### src/rtl/bist_tpg_gen_if.sv
// Stream and control bundle between a BIST controller and the test-pattern generator.
interface bist_tpg_gen_if #(
  parameter int WIDTH = 8,
  parameter int CNT_W = 16
);
  logic             start;
  logic             abort;
  logic [1:0]       mode;
  logic [CNT_W-1:0] pattern_count;
  logic             seed_load;
  logic [WIDTH-1:0] seed_in;
  logic             tpg_ready;
  logic [WIDTH-1:0] tpg_out;
  logic             tpg_valid;
  logic             busy;
  logic             done;

  modport master (
    output start, abort, mode, pattern_count, seed_load, seed_in, tpg_ready,
    input  tpg_out, tpg_valid, busy, done
  );

  modport slave (
    input  start, abort, mode, pattern_count, seed_load, seed_in, tpg_ready,
    output tpg_out, tpg_valid, busy, done
  );
endinterface

### src/rtl/bist_tpg_gen.sv
// Multi-mode BIST pattern source: LFSR, walking-one, binary count and checkerboard
// patterns streamed over valid/ready, with run control and a loadable seed.
module bist_tpg_gen #(
  parameter int               WIDTH = 8,
  parameter logic [WIDTH-1:0] TAPS  = WIDTH'(8'hB8),
  parameter logic [WIDTH-1:0] SEED  = '1,
  parameter int               CNT_W = 16
) (
  input  logic          clk,
  input  logic          reset,
  bist_tpg_gen_if.slave tif
);
  typedef enum logic [1:0] {S_IDLE, S_RUN, S_DONE} state_t;

  localparam logic [1:0] M_LFSR = 2'b00;
  localparam logic [1:0] M_WALK = 2'b01;
  localparam logic [1:0] M_CNT  = 2'b10;

  state_t           r_state, w_state_nxt;
  logic [WIDTH-1:0] r_seed, r_q;
  logic [1:0]       r_mode;
  logic [CNT_W-1:0] r_remaining;
  logic [WIDTH-1:0] w_lfsr, w_q_adv, w_q_init;
  logic             w_accept, w_last;

  assign w_accept = (r_state == S_RUN) & tif.tpg_ready;
  assign w_last   = (r_remaining == CNT_W'(1));

  always_ff @(posedge clk or posedge reset) begin
    if (reset) r_state <= S_IDLE;
    else       r_state <= w_state_nxt;
  end

  // abort outranks an accept landing in the same cycle
  always_comb begin
    w_state_nxt = r_state;
    case (r_state)
      S_IDLE: if (tif.start) w_state_nxt = (tif.pattern_count == '0) ? S_DONE : S_RUN;
      S_RUN: begin
        if (tif.abort)             w_state_nxt = S_IDLE;
        else if (w_accept && w_last) w_state_nxt = S_DONE;
      end
      S_DONE:  w_state_nxt = S_IDLE;
      default: w_state_nxt = S_IDLE;
    endcase
  end

  // next pattern; an all-zero LFSR result (only possible with non-maximal taps) reseeds
  always_comb begin
    w_lfsr  = {r_q[WIDTH-2:0], ^(r_q & TAPS)};
    w_q_adv = ~r_q;
    case (r_mode)
      M_LFSR:  w_q_adv = (w_lfsr == '0) ? r_seed : w_lfsr;
      M_WALK:  w_q_adv = {r_q[WIDTH-2:0], r_q[WIDTH-1]};
      M_CNT:   w_q_adv = r_q + WIDTH'(1);
      default: w_q_adv = ~r_q;
    endcase
  end

  always_comb begin
    w_q_init = {(WIDTH/2){2'b01}};
    case (tif.mode)
      M_LFSR:  w_q_init = r_seed;
      M_WALK:  w_q_init = WIDTH'(1);
      M_CNT:   w_q_init = '0;
      default: w_q_init = {(WIDTH/2){2'b01}};
    endcase
  end

  always_ff @(posedge clk or posedge reset) begin
    if (reset) begin
      r_seed      <= SEED;
      r_q         <= SEED;
      r_mode      <= M_LFSR;
      r_remaining <= '0;
    end else begin
      case (r_state)
        S_IDLE: begin
          if (tif.start) begin
            r_mode      <= tif.mode;
            r_remaining <= tif.pattern_count;
            r_q         <= w_q_init;
          end else if (tif.seed_load) begin
            r_seed <= (tif.seed_in == '0) ? SEED : tif.seed_in;
          end
        end
        S_RUN: begin
          if (!tif.abort && w_accept) begin
            r_q         <= w_q_adv;
            r_remaining <= r_remaining - CNT_W'(1);
          end
        end
        default: ;
      endcase
    end
  end

  assign tif.tpg_out   = r_q;
  assign tif.tpg_valid = (r_state == S_RUN);
  assign tif.busy      = (r_state == S_RUN);
  assign tif.done      = (r_state == S_DONE);
endmodule
### src/flat_wrapper.sv
// flat-port wrapper written by rule: the top's interface ports become plain ports
module bist_tpg_gen_flat 
#(
  parameter int               WIDTH = 8,
  parameter logic [WIDTH-1:0] TAPS  = WIDTH'(8'hB8),
  parameter logic [WIDTH-1:0] SEED  = '1,
  parameter int               CNT_W = 16
)
  (clk, reset, tif_start, tif_abort, tif_mode, tif_pattern_count, tif_seed_load, tif_seed_in, tif_tpg_ready, tif_tpg_out, tif_tpg_valid, tif_busy, tif_done);
  bist_tpg_gen_if #(.WIDTH(WIDTH), .CNT_W(CNT_W)) tif_i ();
  input  logic clk;
  input  logic reset;
  input wire logic [$bits(tif_i.start)-1:0] tif_start;
  input wire logic [$bits(tif_i.abort)-1:0] tif_abort;
  input wire logic [$bits(tif_i.mode)-1:0] tif_mode;
  input wire logic [$bits(tif_i.pattern_count)-1:0] tif_pattern_count;
  input wire logic [$bits(tif_i.seed_load)-1:0] tif_seed_load;
  input wire logic [$bits(tif_i.seed_in)-1:0] tif_seed_in;
  input wire logic [$bits(tif_i.tpg_ready)-1:0] tif_tpg_ready;
  output wire logic [$bits(tif_i.tpg_out)-1:0] tif_tpg_out;
  output wire logic [$bits(tif_i.tpg_valid)-1:0] tif_tpg_valid;
  output wire logic [$bits(tif_i.busy)-1:0] tif_busy;
  output wire logic [$bits(tif_i.done)-1:0] tif_done;
  assign tif_i.start = tif_start;
  assign tif_i.abort = tif_abort;
  assign tif_i.mode = tif_mode;
  assign tif_i.pattern_count = tif_pattern_count;
  assign tif_i.seed_load = tif_seed_load;
  assign tif_i.seed_in = tif_seed_in;
  assign tif_i.tpg_ready = tif_tpg_ready;
  assign tif_tpg_out = tif_i.tpg_out;
  assign tif_tpg_valid = tif_i.tpg_valid;
  assign tif_busy = tif_i.busy;
  assign tif_done = tif_i.done;
  bist_tpg_gen #(.WIDTH(WIDTH), .TAPS(TAPS), .SEED(SEED), .CNT_W(CNT_W)) u_core (.clk(clk), .reset(reset), .tif(tif_i));
endmodule
### config.mk
export PLATFORM = ihp-sg13g2
export DESIGN_NAME = bist_tpg_gen_flat
export DESIGN_NICKNAME = d
export VERILOG_FILES = /design/src/rtl/bist_tpg_gen_if.sv /design/src/rtl/bist_tpg_gen.sv /design/src/flat_wrapper.sv
export SDC_FILE = /design/constraint.sdc
export NUM_CORES = 1
export LEC_CHECK = 0
export ABC_AREA = 1
export BUFFER_PORTS_ARGS = -buffer_cell sg13g2_buf_4
export CORE_MARGIN = 22
export CORE_UTILIZATION = 45
export CTS_BUF_LIST = sg13g2_buf_16
export DETAILED_ROUTE_END_ITERATION = 6
export HOLD_SLACK_MARGIN = 0.02
export PLACE_DENSITY = 0.69
export SLEW_MARGIN = 10
export SYNTH_ARGS = -nofsm -noshare
export SYNTH_HDL_FRONTEND = slang
export SYNTH_SLANG_ARGS = --single-unit
### constraint.sdc
create_clock -name clk -period 1.05 [get_ports clk]
set_input_delay 0.105 -clock clk [delete_from_list [all_inputs] [get_ports clk]]
set_output_delay 0.105 -clock clk [all_outputs]
set_load 0.005 [all_outputs]
# Word level (Yosys, flattened, before mapping)
# Cells that the tools add are included.
[op_classes]
n_addsub = 2
eq_ne = 10
muxes = 15
bitwise_logic = 3
reduce_logical = 15
[op_table]
columns = ["op", "n"]
rows = [
  ["case mux 8 bit (3 select lines)", 2],
  ["two-way mux 16 bit", 2],
  ["two-way mux 8 bit", 4],
  ["case mux 16 bit (2 select lines)", 1],
  ["== test 16 x 1 -> 1 bit (second input constant)", 1],
  ["zero test 16 bit", 1],
  ["zero test 8 bit", 2],
  ["case mux 8 bit (2 select lines)", 1],
  ["subtractor 16 x 1 -> 16 bit (second input constant)", 1],
  ["adder 8 x 1 -> 8 bit (second input constant)", 1],
  ["two-way mux 2 bit", 4],
  ["inverter 8 bit", 1],
  ["XOR reduction 8 bit", 1],
  ["== test 2 x 1 -> 1 bit (second input constant)", 3],
  ["== test 2 bit (second input constant)", 3],
  ["zero test 2 bit", 3],
  ["AND reduction 3 bit", 2],
  ["case mux 2 bit (2 select lines)", 1],
  ["AND reduction 2 bit", 2],
  ["!= test 3 x 2 -> 1 bit (second input constant)", 1],
  ["logical AND 1 bit", 2],
  ["!= test 2 x 1 -> 1 bit (second input constant)", 1],
  ["!= test 2 bit (second input constant)", 1],
  ["nonzero test 2 bit", 1],
  ["3 further kinds", 3],
]
[totals]
register_bits = 36
input_bits = 32

# Depth between registers and ports, before layout
# Gate-level depths: netlist (run 1).
[depth]
ltp_word = 6
ltp_mapped = 11
ltp_nobuf = 11

# Worst setup path before layout (run 1)
# OpenSTA, ideal clock, no wires.
[synth_path]
kind = "register to register"
from = "register u_core.r_remaining[1]"
to = "register u_core.r_remaining[10]"
arrival_time_ps = 887
t_required_ps = 930
path_slack_ps = 43
stages_incl_launch_ff = 11
path_buffers = 0
period_less_slack_ps = 1007
cell_sequence = "dfrbpq_1 -> nor2_2 -> nand3_1 -> nor2b_2 -> nand2_2 -> inv_2 -> nand2_2 -> o21ai_1 -> nand2_1 -> nand2_1 -> nand2b_1"
[synth_between]
elab_chain_len = 3
[synth_rtl]
columns = ["element", "line_no", "rtl"]
rows = [
  ["start, declared", "bist_tpg_gen.sv:22", "logic [CNT_W-1:0] r_remaining;"],
  ["start signal, assigned", "bist_tpg_gen.sv:81", "r_remaining <= tif.pattern_count;"],
  ["start signal, assigned", "bist_tpg_gen.sv:90", "r_remaining <= r_remaining - CNT_W'(1);"],
  ["subtractor 16 x 1 -> 16 bit", "bist_tpg_gen.sv:90", ""],
  ["two-way mux 16 bit", "bist_tpg_gen.sv:88", "if (!tif.abort && w_accept) begin"],
  ["case mux 16 bit (2 select lines)", "bist_tpg_gen.sv:77", "case (r_state)"],
]
# No other way between the ends. The select of a mux whose other input is x is not followed.
# A chain may end at the register's enable or synchronous reset.

# Worst setup path after layout (run 1)
[layout_path]
from = "register u_core.r_remaining[4]"
to = "register u_core.r_remaining[10]"
# The elaborated chain is that of the path after synthesis.

==> results.py, run 1 <==
metrics = {
    "floorplan": {
        "initial_core_util_pct": 46.1,
        "core-area_um2": 9120,
        "dieArea_um2": 19800,
        "taps": 0,
        "rows": 25,
        "dieWidth_um": 141,
        "die_h_um": 141,
        "ios": 43,
    },
    "sta": {
        "fin_hold_ws_ns": 0.154,
        "fin_crit_sh_pct": 105,
        "fin_setup_tns_ns": -0.227,
        "fmax_mhz": 903,
        "final_max_slew_viol_count": 0,
        "fanout_violations": 0,
        "setup_viol": 8,
        "slew-limit-headroom_pct": 90.5,
        "tightest_slew_ns": 0.239,
        "rsz0062_at_grt": "true",
        "setup_ws_ns": -0.0569,
        "hold_viol_final": 0,
        "fin_skew_ns": 0.00248,
        "period_minus_slack_ns": 1.11,
    },
    "cts": {
        "cts_max_path_buffers": 2,
        "clkTransAtPathRegs_ns": 0.02,
        "ctsHoldBuffers": 0,
        "cts_tree": "done",
        "insertion_delay_ns": 0.16,
        "cts_root_buffer": "buf_16",
        "clkSinkCount": 36,
        "htree_num_levels": 3,
        "cts_buffers": 9,
    },
    "cells_and_area": {
        "syn_to_final_growth_pct": 43.8,
        "drive_gt1_share_pct": 27.9,
        "final_nets": 489,
        "finalInstanceArea_um2": 6050,
        "n_fill_cell": 518,
        "register_area_um2": 1780,
        "stdcell_count": 459,
        "antenna_cells": 0,
        "multi_input_area_um2": 2220,
    },
    "placement": {
        "io_buffers": 42,
        "place_hpwl_um": 7720,
        "place_ws_ns": -0.0418,
        "place_area_um2": 5290,
        "dp.cells": 431,
        "place_congestion": 0.510,
    },
    "synthesis": {
        "yosys.area.top_type": "dfrbpq_1",
        "syn_inst": 333,
        "synth_common_cells": "nand2_1, inv_1, o21ai_1",
        "syn_nets": 365,
        "synth_cell_types": 24,
        "ys_warn_count": 1,
        "yosys-top-cells-area": "dfrbpq_1, nand2_1, o21ai_1",
        "syn_area_um2": 4210,
        "ys_ff_latch": 36,
        "ys_seq_area_share_pct": 41.9,
        "syn_avg_cell_area_um2": 12.6,
        "synth_ff_type": "dfrbpq_1",
        "synth.top_cell.area_share_pct": 41.9,
        "post-synth-top-count-cell": "nand2_1",
    },
    "detailed_routing": {
        "dr_total_vias": 2592,
        "wl_per_cell_um": 21.9,
        "dr.first_iter.drc_count": 137,
        "dr_wl_metal3_um": 4340,
        "first_pass_iters": 4,
        "avgViaCountPerCell": 5.65,
        "routed_wl_um": 10000,
        "drcViolationCount": 0,
        "ant_nets": 0,
        "wl_metal4_um": 287,
        "metal2Wirelength_um": 5410,
    },
    "min_path": {
        "holdCritPathClass": "input port to flip-flop",
        "hold_start": "tif_seed_in[2]",
        "whs_endpoint": "u_core.r_seed[2]$_DFFE_PP1P_",
        "hold_path_depth": 3,
    },
    "global_route": {
        "grt_pass1_wl_um": 15500,
        "grt_overflow": 0,
        "grt_max_degree": 9,
        "grt_pass1_vias": 2648,
        "gr-usage-all-layers_pct": 7.02,
        "antenna_found_initial": 0,
    },
    "power": {
        "pwr-share-seq_pct": 39.5,
        "max-vdd-ir-drop_mv": 10.8,
        "clockPowerShare_pct": 22.5,
        "p_switching_uw": 2360,
        "p_comb_share_pct": 38.0,
        "pwr_density_cell_nw_per_um2": 1280,
        "swShare_pct": 30.5,
        "cellLeakagePower_uw": 0.228,
        "p_int_uw": 5380,
    },
    "worst_setup_path": {
        "cp-end-kind": "flip-flop",
        "worst_r2r_path_depth": 9,
        "worst_ep_required_time_ns": 1.09,
        "worstPathArrival_ns": 1.15,
        "rr_endpoint": "u_core.r_remaining[10]$_DFFE_PP0P_",
        "rrSetupSlack_ns": -0.06,
        "critPathKind": "flip-flop to flip-flop",
        "worstPathMaxFanout": 3,
        "crit_path_start_kind": "flip-flop",
        "regToRegStartpoint": "u_core.r_remaining[4]$_DFFE_PP0P_",
    },
    "outcome": {
        "run_status": "finished with violations",
        "violations": "setup timing",
    },
    "run": {
        "cap_violations": 0,
    },
}
power by group through the flow:
| stage | sequential, uW | clock, uW | combinational (uW) |
|---|---|---|---|
| after floorplan | 2990 | 0 | 1460 |
| after global placement | 3000 | 0 | 2550 |
| after detailed placement | 3010 | 0 | 2590 |
| after CTS | 3010 | 1760 | 2640 |
| after global routing | 3120 | 1810 | 3250 |
| final | 3060 | 1740 | 2940 |
cell usage in the layout, fill, tap and decap left out, types with 3 or more instances in the layout:
cell type and instances:
inv_1 49, a21oi_1 16, nand2b_1 9, nor2_1 26, inv_2 6, a22oi_1 6
o21ai_1 43, dfrbpq_2 9, buf_4 46, nand3_1 16, nor2b_1 3, a21oi_2 8
dfrbpq_1 27, buf_2 9, a221oi_1 4, nor4_1 5, nand2_1 47, buf_16 9
nor2b_2 5, nand4_1 6, buf_8 5, nand3b_1 4, xnor2_1 3, nor3_1 3
nor2_2 11, nand2_2 17, buf_1 63
per-layer routing:
layer	share of wire [%]	up-vias	GRT usage [%]
Metal5	0.020	-	0
Metal4	2.9	2	0
Metal3	43	57	11.1
Metal2	54	1156	17.8
Metal1	-	1377	-
state kept, by name (all words and copies together) (netlist names):
name                flops
u_core.r_remaining     16
u_core.r_seed           8
u_core.tif.tpg_out      8
u_core.r_mode           2
u_core.r_state          2
how the worst max path moves through the flow:
stage | end | from | cells past startpoint | slack (ns)
after floorplan | u_core.r_remaining[10]$_DFFE_PP0P_ | u_core.r_remaining[1]$_DFFE_PP0P_ | 10 | 0.04
after global placement | u_core.r_remaining[10]$_DFFE_PP0P_ | u_core.r_remaining[1]$_DFFE_PP0P_ | 10 | -0.03
after detailed placement | u_core.r_remaining[10]$_DFFE_PP0P_ | u_core.r_remaining[1]$_DFFE_PP0P_ | 10 | -0.04
after CTS | u_core.r_remaining[10]$_DFFE_PP0P_ | u_core.r_remaining[1]$_DFFE_PP0P_ | 10 | -0.04
after global routing | u_core.r_remaining[10]$_DFFE_PP0P_ | u_core.r_remaining[1]$_DFFE_PP0P_ | 10 | -0.13
final | u_core.r_remaining[10]$_DFFE_PP0P_ | u_core.r_remaining[4]$_DFFE_PP0P_ | 9 | -0.06
area by class of cell:
type                    count  area share (%)
clock buffers               9            6.75
repair buffers            123            21.9
flip-flops and latches     36            29.4
inverters                  52            4.95
multi-input cells         235            36.6
clock inverters             4           0.360
what timing repair did:
item / CTS / global route
gates resized for setup: 6 / 53
setup buffers: 6 / 11
pin swaps: 5 / 17
setup endpoints to repair: 8 / 31
kinds of logic after synthesis:
group | after synthesis | share of synthesized area (%)
flops | 36 | 41.9
xor+xnor | 4 | 1.38
compound gates | 77 | 17.4
simple gates | 154 | 30.4
buf+inv | 62 | 8.93
critical path: stages (launching register included):
cell and delay, ns:
dfrbpq_1 0.19, nor2_1 0.13, nor2b_2 0.17, nand2_2 0.07, inv_2 0.04, nand2_2 0.05
o21ai_1 0.15, nand2_1 0.08, nand2_1 0.05, nand2b_1 0.06
metrics by stage:
stage	util (%)	power [uW]
3_5_place_dp	58.0	5600
6_report	66.3	7740
3_3_place_gp	58.0	5550
2_1_floorplan	-	4450
4_1_cts	63.4	7400
5_1_grt	66.3	8180
Power figures use the tool's default switching activity.
==> run 2: changes to the inputs <==
- ABC_AREA: 1 -> not set
- CORE_MARGIN: 22 -> not set
==> run 2 against run 1 <==
  * The run still ends with setup timing unresolved
  * Count of clock-buffer cells in the layout unchanged
  * Maximum frequency increased by 1.4%
  * Setup slack improved by 0.015 ns
  * Power fell by 0.26%
  * Global-route usage up 1.2 points
  * Final area grew 4.2%
  * Highest routed layer is now Metal4
==> results.py, run 2 <==
metrics = {
    "outcome": {
        "run_status": "finished with violations",
        "violations": "setup timing",
    },
    "cts": {
        "htree_num_levels": 3,
        "cts_max_path_buffers": 2,
        "clkTransAtPathRegs_ns": 0.02,
        "insertion_delay_ns": 0.16,
        "cts_buffers": 9,
        "clkSinkCount": 36,
        "ctsHoldBuffers": 0,
        "cts_root_buffer": "buf_16",
        "cts_tree": "done",
    },
    "detailed_routing": {
        "first_pass_iters": 4,
        "routed_wl_um": 10500,
        "avgViaCountPerCell": 6.20,
        "dr_total_vias": 2779,
        "wl_metal4_um": 498,
        "dr.first_iter.drc_count": 250,
        "wl_per_cell_um": 23.5,
        "metal2Wirelength_um": 5110,
        "drcViolationCount": 0,
        "ant_nets": 0,
        "dr_wl_metal3_um": 4900,
    },
    "worst_setup_path": {
        "worstPathMaxFanout": 5,
        "slowest_stage": "or4_1",
        "cp-end-kind": "flip-flop",
        "path_cells": "or4_1 -> buf_2 -> nor3_2 -> a21oi_1 -> nand2b_1 -> a22oi_1",
        "worst_ep_required_time_ns": 1.08,
        "critPathKind": "flip-flop to flip-flop",
        "worstPathArrival_ns": 1.13,
        "critPathMaxStageDelay_ns": 0.25,
        "crit_path_start_kind": "flip-flop",
    },
    "floorplan": {
        "ios": 43,
        "dieWidth_um": 133,
        "core-area_um2": 9250,
        "die_h_um": 133,
        "dieArea_um2": 17800,
        "initial_core_util_pct": 47.2,
        "rows": 25,
        "taps": 0,
    },
    "sta": {
        "setup_viol": 8,
        "fanout_violations": 0,
        "final_max_slew_viol_count": 0,
        "fmax_mhz": 916,
        "hold_viol_final": 0,
        "period_minus_slack_ns": 1.09,
        "fin_skew_ns": 0.00224,
        "fin_setup_tns_ns": -0.118,
        "tightest_slew_ns": 0.205,
        "slew-limit-headroom_pct": 91.8,
        "rsz0062_at_grt": "true",
        "fin_hold_ws_ns": 0.102,
        "fin_crit_sh_pct": 104,
        "setup_ws_ns": -0.0420,
    },
    "power": {
        "pwr_density_cell_nw_per_um2": 1220,
        "cellLeakagePower_uw": 0.234,
        "max-vdd-ir-drop_mv": 18.4,
    },
    "global_route": {
        "grt_max_degree": 9,
        "gr-usage-all-layers_pct": 8.19,
        "grt_overflow": 0,
        "grt_pass1_vias": 2774,
        "antenna_found_initial": 0,
        "grt_pass1_wl_um": 16600,
    },
    "cells_and_area": {
        "final_nets": 478,
        "antenna_cells": 0,
        "final_common_cell": "o21ai_1",
        "regMostFlops": "u_core.r_remaining",
        "drive_gt1_share_pct": 25.0,
        "largest_reg_flops": 16,
        "syn_to_final_growth_pct": 44.5,
        "final_cell_mix": "o21ai_1, buf_1, buf_4",
        "stdcell_count": 448,
    },
    "synthesis": {
        "post-synth-top-count-cell": "o21ai_1",
        "synth_common_cells": "o21ai_1, dfrbpq_1, inv_1",
        "ys_ff_latch": 36,
        "syn_nets": 348,
        "syn_avg_cell_area_um2": 13.8,
        "syn_inst": 316,
        "synth_cell_types": 28,
        "yosys-top-cells-area": "dfrbpq_1, o21ai_1, a21oi_1",
        "yosys.area.top_type": "dfrbpq_1",
        "synth_ff_type": "dfrbpq_1",
        "ys_seq_area_share_pct": 40.4,
        "ys_warn_count": 1,
        "syn_area_um2": 4360,
        "synth.top_cell.area_share_pct": 40.4,
    },
    "min_path": {
        "holdCritPathClass": "input port to flip-flop",
    },
    "placement": {
        "io_buffers": 42,
        "dp.cells": 413,
        "place_congestion": 0.500,
        "place_ws_ns": -0.0874,
        "place_hpwl_um": 7990,
    },
    "run": {
        "cap_violations": 0,
    },
}
## run 2: cell types whose count changed in the layout (fill, tap and decap cells not counted), sizes merged, moves of 6 or more
cell   change
nor4      +10
a21o       +6
buf       +15
inv       -25
nor3       +9
nor2      -19
a22oi      +7
o21ai     +19
nand2     -44
nand3      -6
## run 2: layout make-up
class | count | area (um2)
clock buffer | 9 | 408
multi-input combinational | 234 | 2440
sequential | 36 | 1770
clock inverter | 4 | 21.8
fill | 459 | 2950
inverter | 27 | 152
timing repair buffer | 138 | 1520
## run 2: worst paths after layout
check / start / to / slack (ns) / depth (start not counted)
min: tif_seed_in[3] / u_core.r_seed[3]$_DFFE_PP1P_ / 0.10 / 2
max reg2reg: u_core.r_remaining[4]$_DFFE_PP0P_ / u_core.r_remaining[8]$_DFFE_PP0P_ / -0.04 / 6
min in group asynchronous: reset / u_core.r_state[0]$_DFFE_PP0P_ / 0.29 / 2
max: u_core.r_remaining[4]$_DFFE_PP0P_ / u_core.r_remaining[8]$_DFFE_PP0P_ / -0.04 / 6
min reg2reg: u_core.r_seed[1]$_DFFE_PP1P_ / u_core.r_seed[1]$_DFFE_PP1P_ / 0.30 / 2
max in group asynchronous: reset / u_core.r_seed[6]$_DFFE_PP1P_ / 0.49 / 3
## run 2: repair_timing
item / 4_1_cts / 5_1_grt
setup buffers: 8 / 15
pin swaps: 18 / 31
gates resized for setup: 11 / 34
setup endpoints to repair: 12 / 25
endpoints found under the hold margin: 0 / 0
## run 2: per-layer routing
| metal | GRT usage (%) | share of wire, % | up-vias |
|---|---|---|---|
| Metal1 | - | - | 1429 |
| Metal2 | 19.9 | 49 | 1271 |
| Metal3 | 13.6 | 47 | 79 |
| Metal4 | 0 | 4.7 | 0 |
| Metal5 | 0 | 0 | - |
## run 2: kinds of logic (layout without fill, tap and decap cells)
kind of cell              after synthesis  count (layout)  synth area share [%]
AOI/OAI and AO/OA                     104             104                  23.2
muxes                                   4               4                  1.66
DFF                                    36              36                  40.4
and+or+nand+nor                       122             122                  26.7
buffers and inverters                  46             178                  6.70
xor gates and xnor gates                4               4                  1.33
## run 2: metrics by stage
stage               instance area [um2]  power (uW)  util, %
floorplan                          4400        4500        -
global placement                   5490        5560     59.3
detailed placement                 5490        5610     59.3
finish                             6310        7720     68.1
CTS                                6040        7480     65.3
global route                       6310        8130     68.1
## run 2: worst max-delay path, delay by kind of cell (launching register included)
kind | cells | cell delay [ns]
and+or+nand+nor | 3 | 0.48
DFF | 1 | 0.20
AOI/OAI and AO/OA | 2 | 0.19
buffers and inverters | 1 | 0.11
## run 2: power breakdown
group          internal (uW)  switching [uW]
combinational           1390            1600
clock                   1250             466
sequential              2710             298
==> run 3: changes to the inputs <==
- ABC_AREA: not set -> 1
- CELL_PAD_IN_SITES_DETAIL_PLACEMENT: not set -> 1
- CELL_PAD_IN_SITES_GLOBAL_PLACEMENT: not set -> 2
- CORE_UTILIZATION: 45 -> 31
- PLACE_DENSITY: 0.69 -> not set
- PLACE_DENSITY_LB_ADDON: not set -> 0.1
==> run 3 against run 2 <==
  * First-iteration DRC count down 58%
  * Hold slack improved by 0.049 ns
  * The run still ends with setup timing unresolved
  * Cell count increased by 6.5%
  * Sequential power grew 2%
  * Combinational power increased by 7.0%
  * Final area down 0.37%
  * Die area increased by 29%
  * Count of clock-buffer cells in the layout is the same
  * Routed wire length grew 5.9%
  * Clock power is essentially flat
==> results.py, run 3 (same netlist as run 1, synthesis figures left out) <==
metrics = {
    "outcome": {
        "run_status": "finished with violations",
        "violations": "setup timing",
    },
    "cts": {
        "cts_root_buffer": "buf_16",
        "htree_num_levels": 3,
        "cts_max_path_buffers": 2,
        "cts_tree": "done",
        "cts_buffers": 9,
        "clkSinkCount": 36,
        "clkTransAtPathRegs_ns": 0.02,
        "ctsHoldBuffers": 0,
        "insertion_delay_ns": 0.16,
    },
    "placement": {
        "place_area_um2": 5350,
        "place_congestion": 0.504,
        "io_buffers": 42,
        "place_hpwl_um": 8700,
    },
    "sta": {
        "period_minus_slack_ns": 1.15,
        "slew-limit-headroom_pct": 90.3,
        "fanout_violations": 0,
        "setup_viol": 8,
        "setup_ws_ns": -0.104,
        "fmax_mhz": 867,
        "tightest_slew_ns": 0.243,
        "hold_viol_final": 0,
        "fin_crit_sh_pct": 110,
        "final_max_slew_viol_count": 0,
        "rsz0062_at_grt": "true",
        "fin_skew_ns": 0.00254,
        "fin_hold_ws_ns": 0.151,
    },
    "floorplan": {
        "initial_core_util_pct": 31.9,
        "rows": 30,
        "ios": 43,
        "die_h_um": 151,
        "taps": 0,
        "dieWidth_um": 151,
        "dieArea_um2": 22900,
        "core-area_um2": 13200,
    },
    "worst_setup_path": {
        "worstPathMaxFanout": 4,
        "crit_path_start_kind": "flip-flop",
        "rrSetupSlack_ns": -0.10,
        "worst_r2r_path_depth": 10,
        "path_cells": "nor2_2 -> nand3_1 -> nor2b_2 -> nand2_2 -> inv_2 -> nand2_2 -> o21ai_1 -> nand2_1 -> nand2_1 -> nand2b_1",
        "path_buf_inv": 1,
        "path_delay_family": "simple AND/OR/NAND/NOR gates",
        "critPathKind": "flip-flop to flip-flop",
        "cp.depth": 10,
        "slowest_stage": "dfrbpq_2",
        "worstPathArrival_ns": 1.20,
        "cp-end-kind": "flip-flop",
        "worst_ep_required_time_ns": 1.09,
        "critPathMaxStageDelay_ns": 0.18,
    },
    "cells_and_area": {
        "largest_reg_flops": 16,
        "final_cell_mix": "buf_1, inv_1, buf_4",
        "final_nets": 507,
        "antenna_cells": 0,
        "finalInstanceArea_um2": 6280,
        "syn_to_final_growth_pct": 49.4,
        "drive_gt1_share_pct": 29.4,
        "regMostFlops": "u_core.r_remaining",
        "final_common_cell": "buf_1",
    },
    "power": {
        "max-vdd-ir-drop_mv": 22.1,
        "power.total_uw": 8010,
        "cellLeakagePower_uw": 0.429,
        "pwr_density_cell_nw_per_um2": 1280,
    },
    "detailed_routing": {
        "drcViolationCount": 0,
        "routed_wl_um": 11100,
        "dr.first_iter.drc_count": 106,
        "dr_total_vias": 2543,
        "wl_per_cell_um": 23.3,
        "first_pass_iters": 4,
        "ant_nets": 0,
        "avgViaCountPerCell": 5.33,
    },
    "global_route": {
        "gr-usage-metal3_pct": 11.1,
        "grt_overflow": 0,
        "metal4_usage_pct": 0,
        "grt_pass1_vias": 2842,
        "metal2_usage_pct": 15.9,
        "grt_pass1_wl_um": 17500,
        "antenna_found_initial": 0,
        "grt_max_degree": 9,
        "gr-usage-all-layers_pct": 6.61,
        "busiest_layer": "Metal2",
    },
    "run": {
        "cap_violations": 0,
    },
    "min_path": {
        "holdCritPathClass": "input port to flip-flop",
        "hold_path_depth": 3,
    },
}
## run 3: cell type report
cell class              count  area [um2]
multi-input cells         235        2240
repair buffers            141        1510
inverters                  52         319
fillers                   961        6890
flip-flops and latches     36        1780
clock buffers               9         408
clock inverters             4        21.8
## run 3: power by group
group	internal (uW)	switching, uW	total [uW]
clock network	1250	497	1750
logic	1500	1700	3190
registers	2770	296	3070
total	5520	2490	8010
## run 3: final timing paths
path                                                      endpoint                         startpoint
min in group asynchronous            u_core.r_state[1]$_DFFE_PP0P_                              reset
worst min register to register   u_core.r_remaining[5]$_DFFE_PP0P_  u_core.r_remaining[5]$_DFFE_PP0P_
worst max-delay path            u_core.r_remaining[10]$_DFFE_PP0P_  u_core.r_remaining[2]$_DFFE_PP0P_
worst max register to register  u_core.r_remaining[10]$_DFFE_PP0P_  u_core.r_remaining[2]$_DFFE_PP0P_
worst min-delay path                  u_core.r_seed[2]$_DFFE_PP1P_                     tif_seed_in[2]
max in group asynchronous       u_core.r_remaining[11]$_DFFE_PP0P_                              reset
## run 3: metal layers
layer / up-vias / wire length (um)
Metal1: 1409 / -
Metal2: 1130 / 5960
Metal3: 4 / 5130
Metal4: 0 / 39
Metal5: - / 0
## run 3: worst register-to-register path, stage by stage, from the launching register on
cell and delay [ns]:
dfrbpq_2 0.18, nor2_2 0.06, nand3_1 0.14, nor2b_2 0.13, nand2_2 0.09, inv_2 0.05, nand2_2 0.05, o21ai_1 0.15
nand2_1 0.08, nand2_1 0.04, nand2b_1 0.05
## run 3: metrics by stage
stage / util [%] / instances / setup slack, ns / setup TNS, ns
4_1_cts: 44.8 / 459 / -0.0644 / -0.181
5_1_grt: 47.7 / 477 / -0.255 / -2.34
3_5_place_dp: 40.6 / 441 / -0.140 / -0.869
6_report: 47.7 / 477 / -0.104 / -0.561
2_1_floorplan: - / 333 / 0.0433 / 0
3_3_place_gp: 40.6 / 441 / -0.218 / -1.03
## run 3: timing repair
action,in CTS,in global routing
setup buffers,5,22
pin swaps,4,25
setup endpoints to repair,24,27
gates resized for setup,24,55
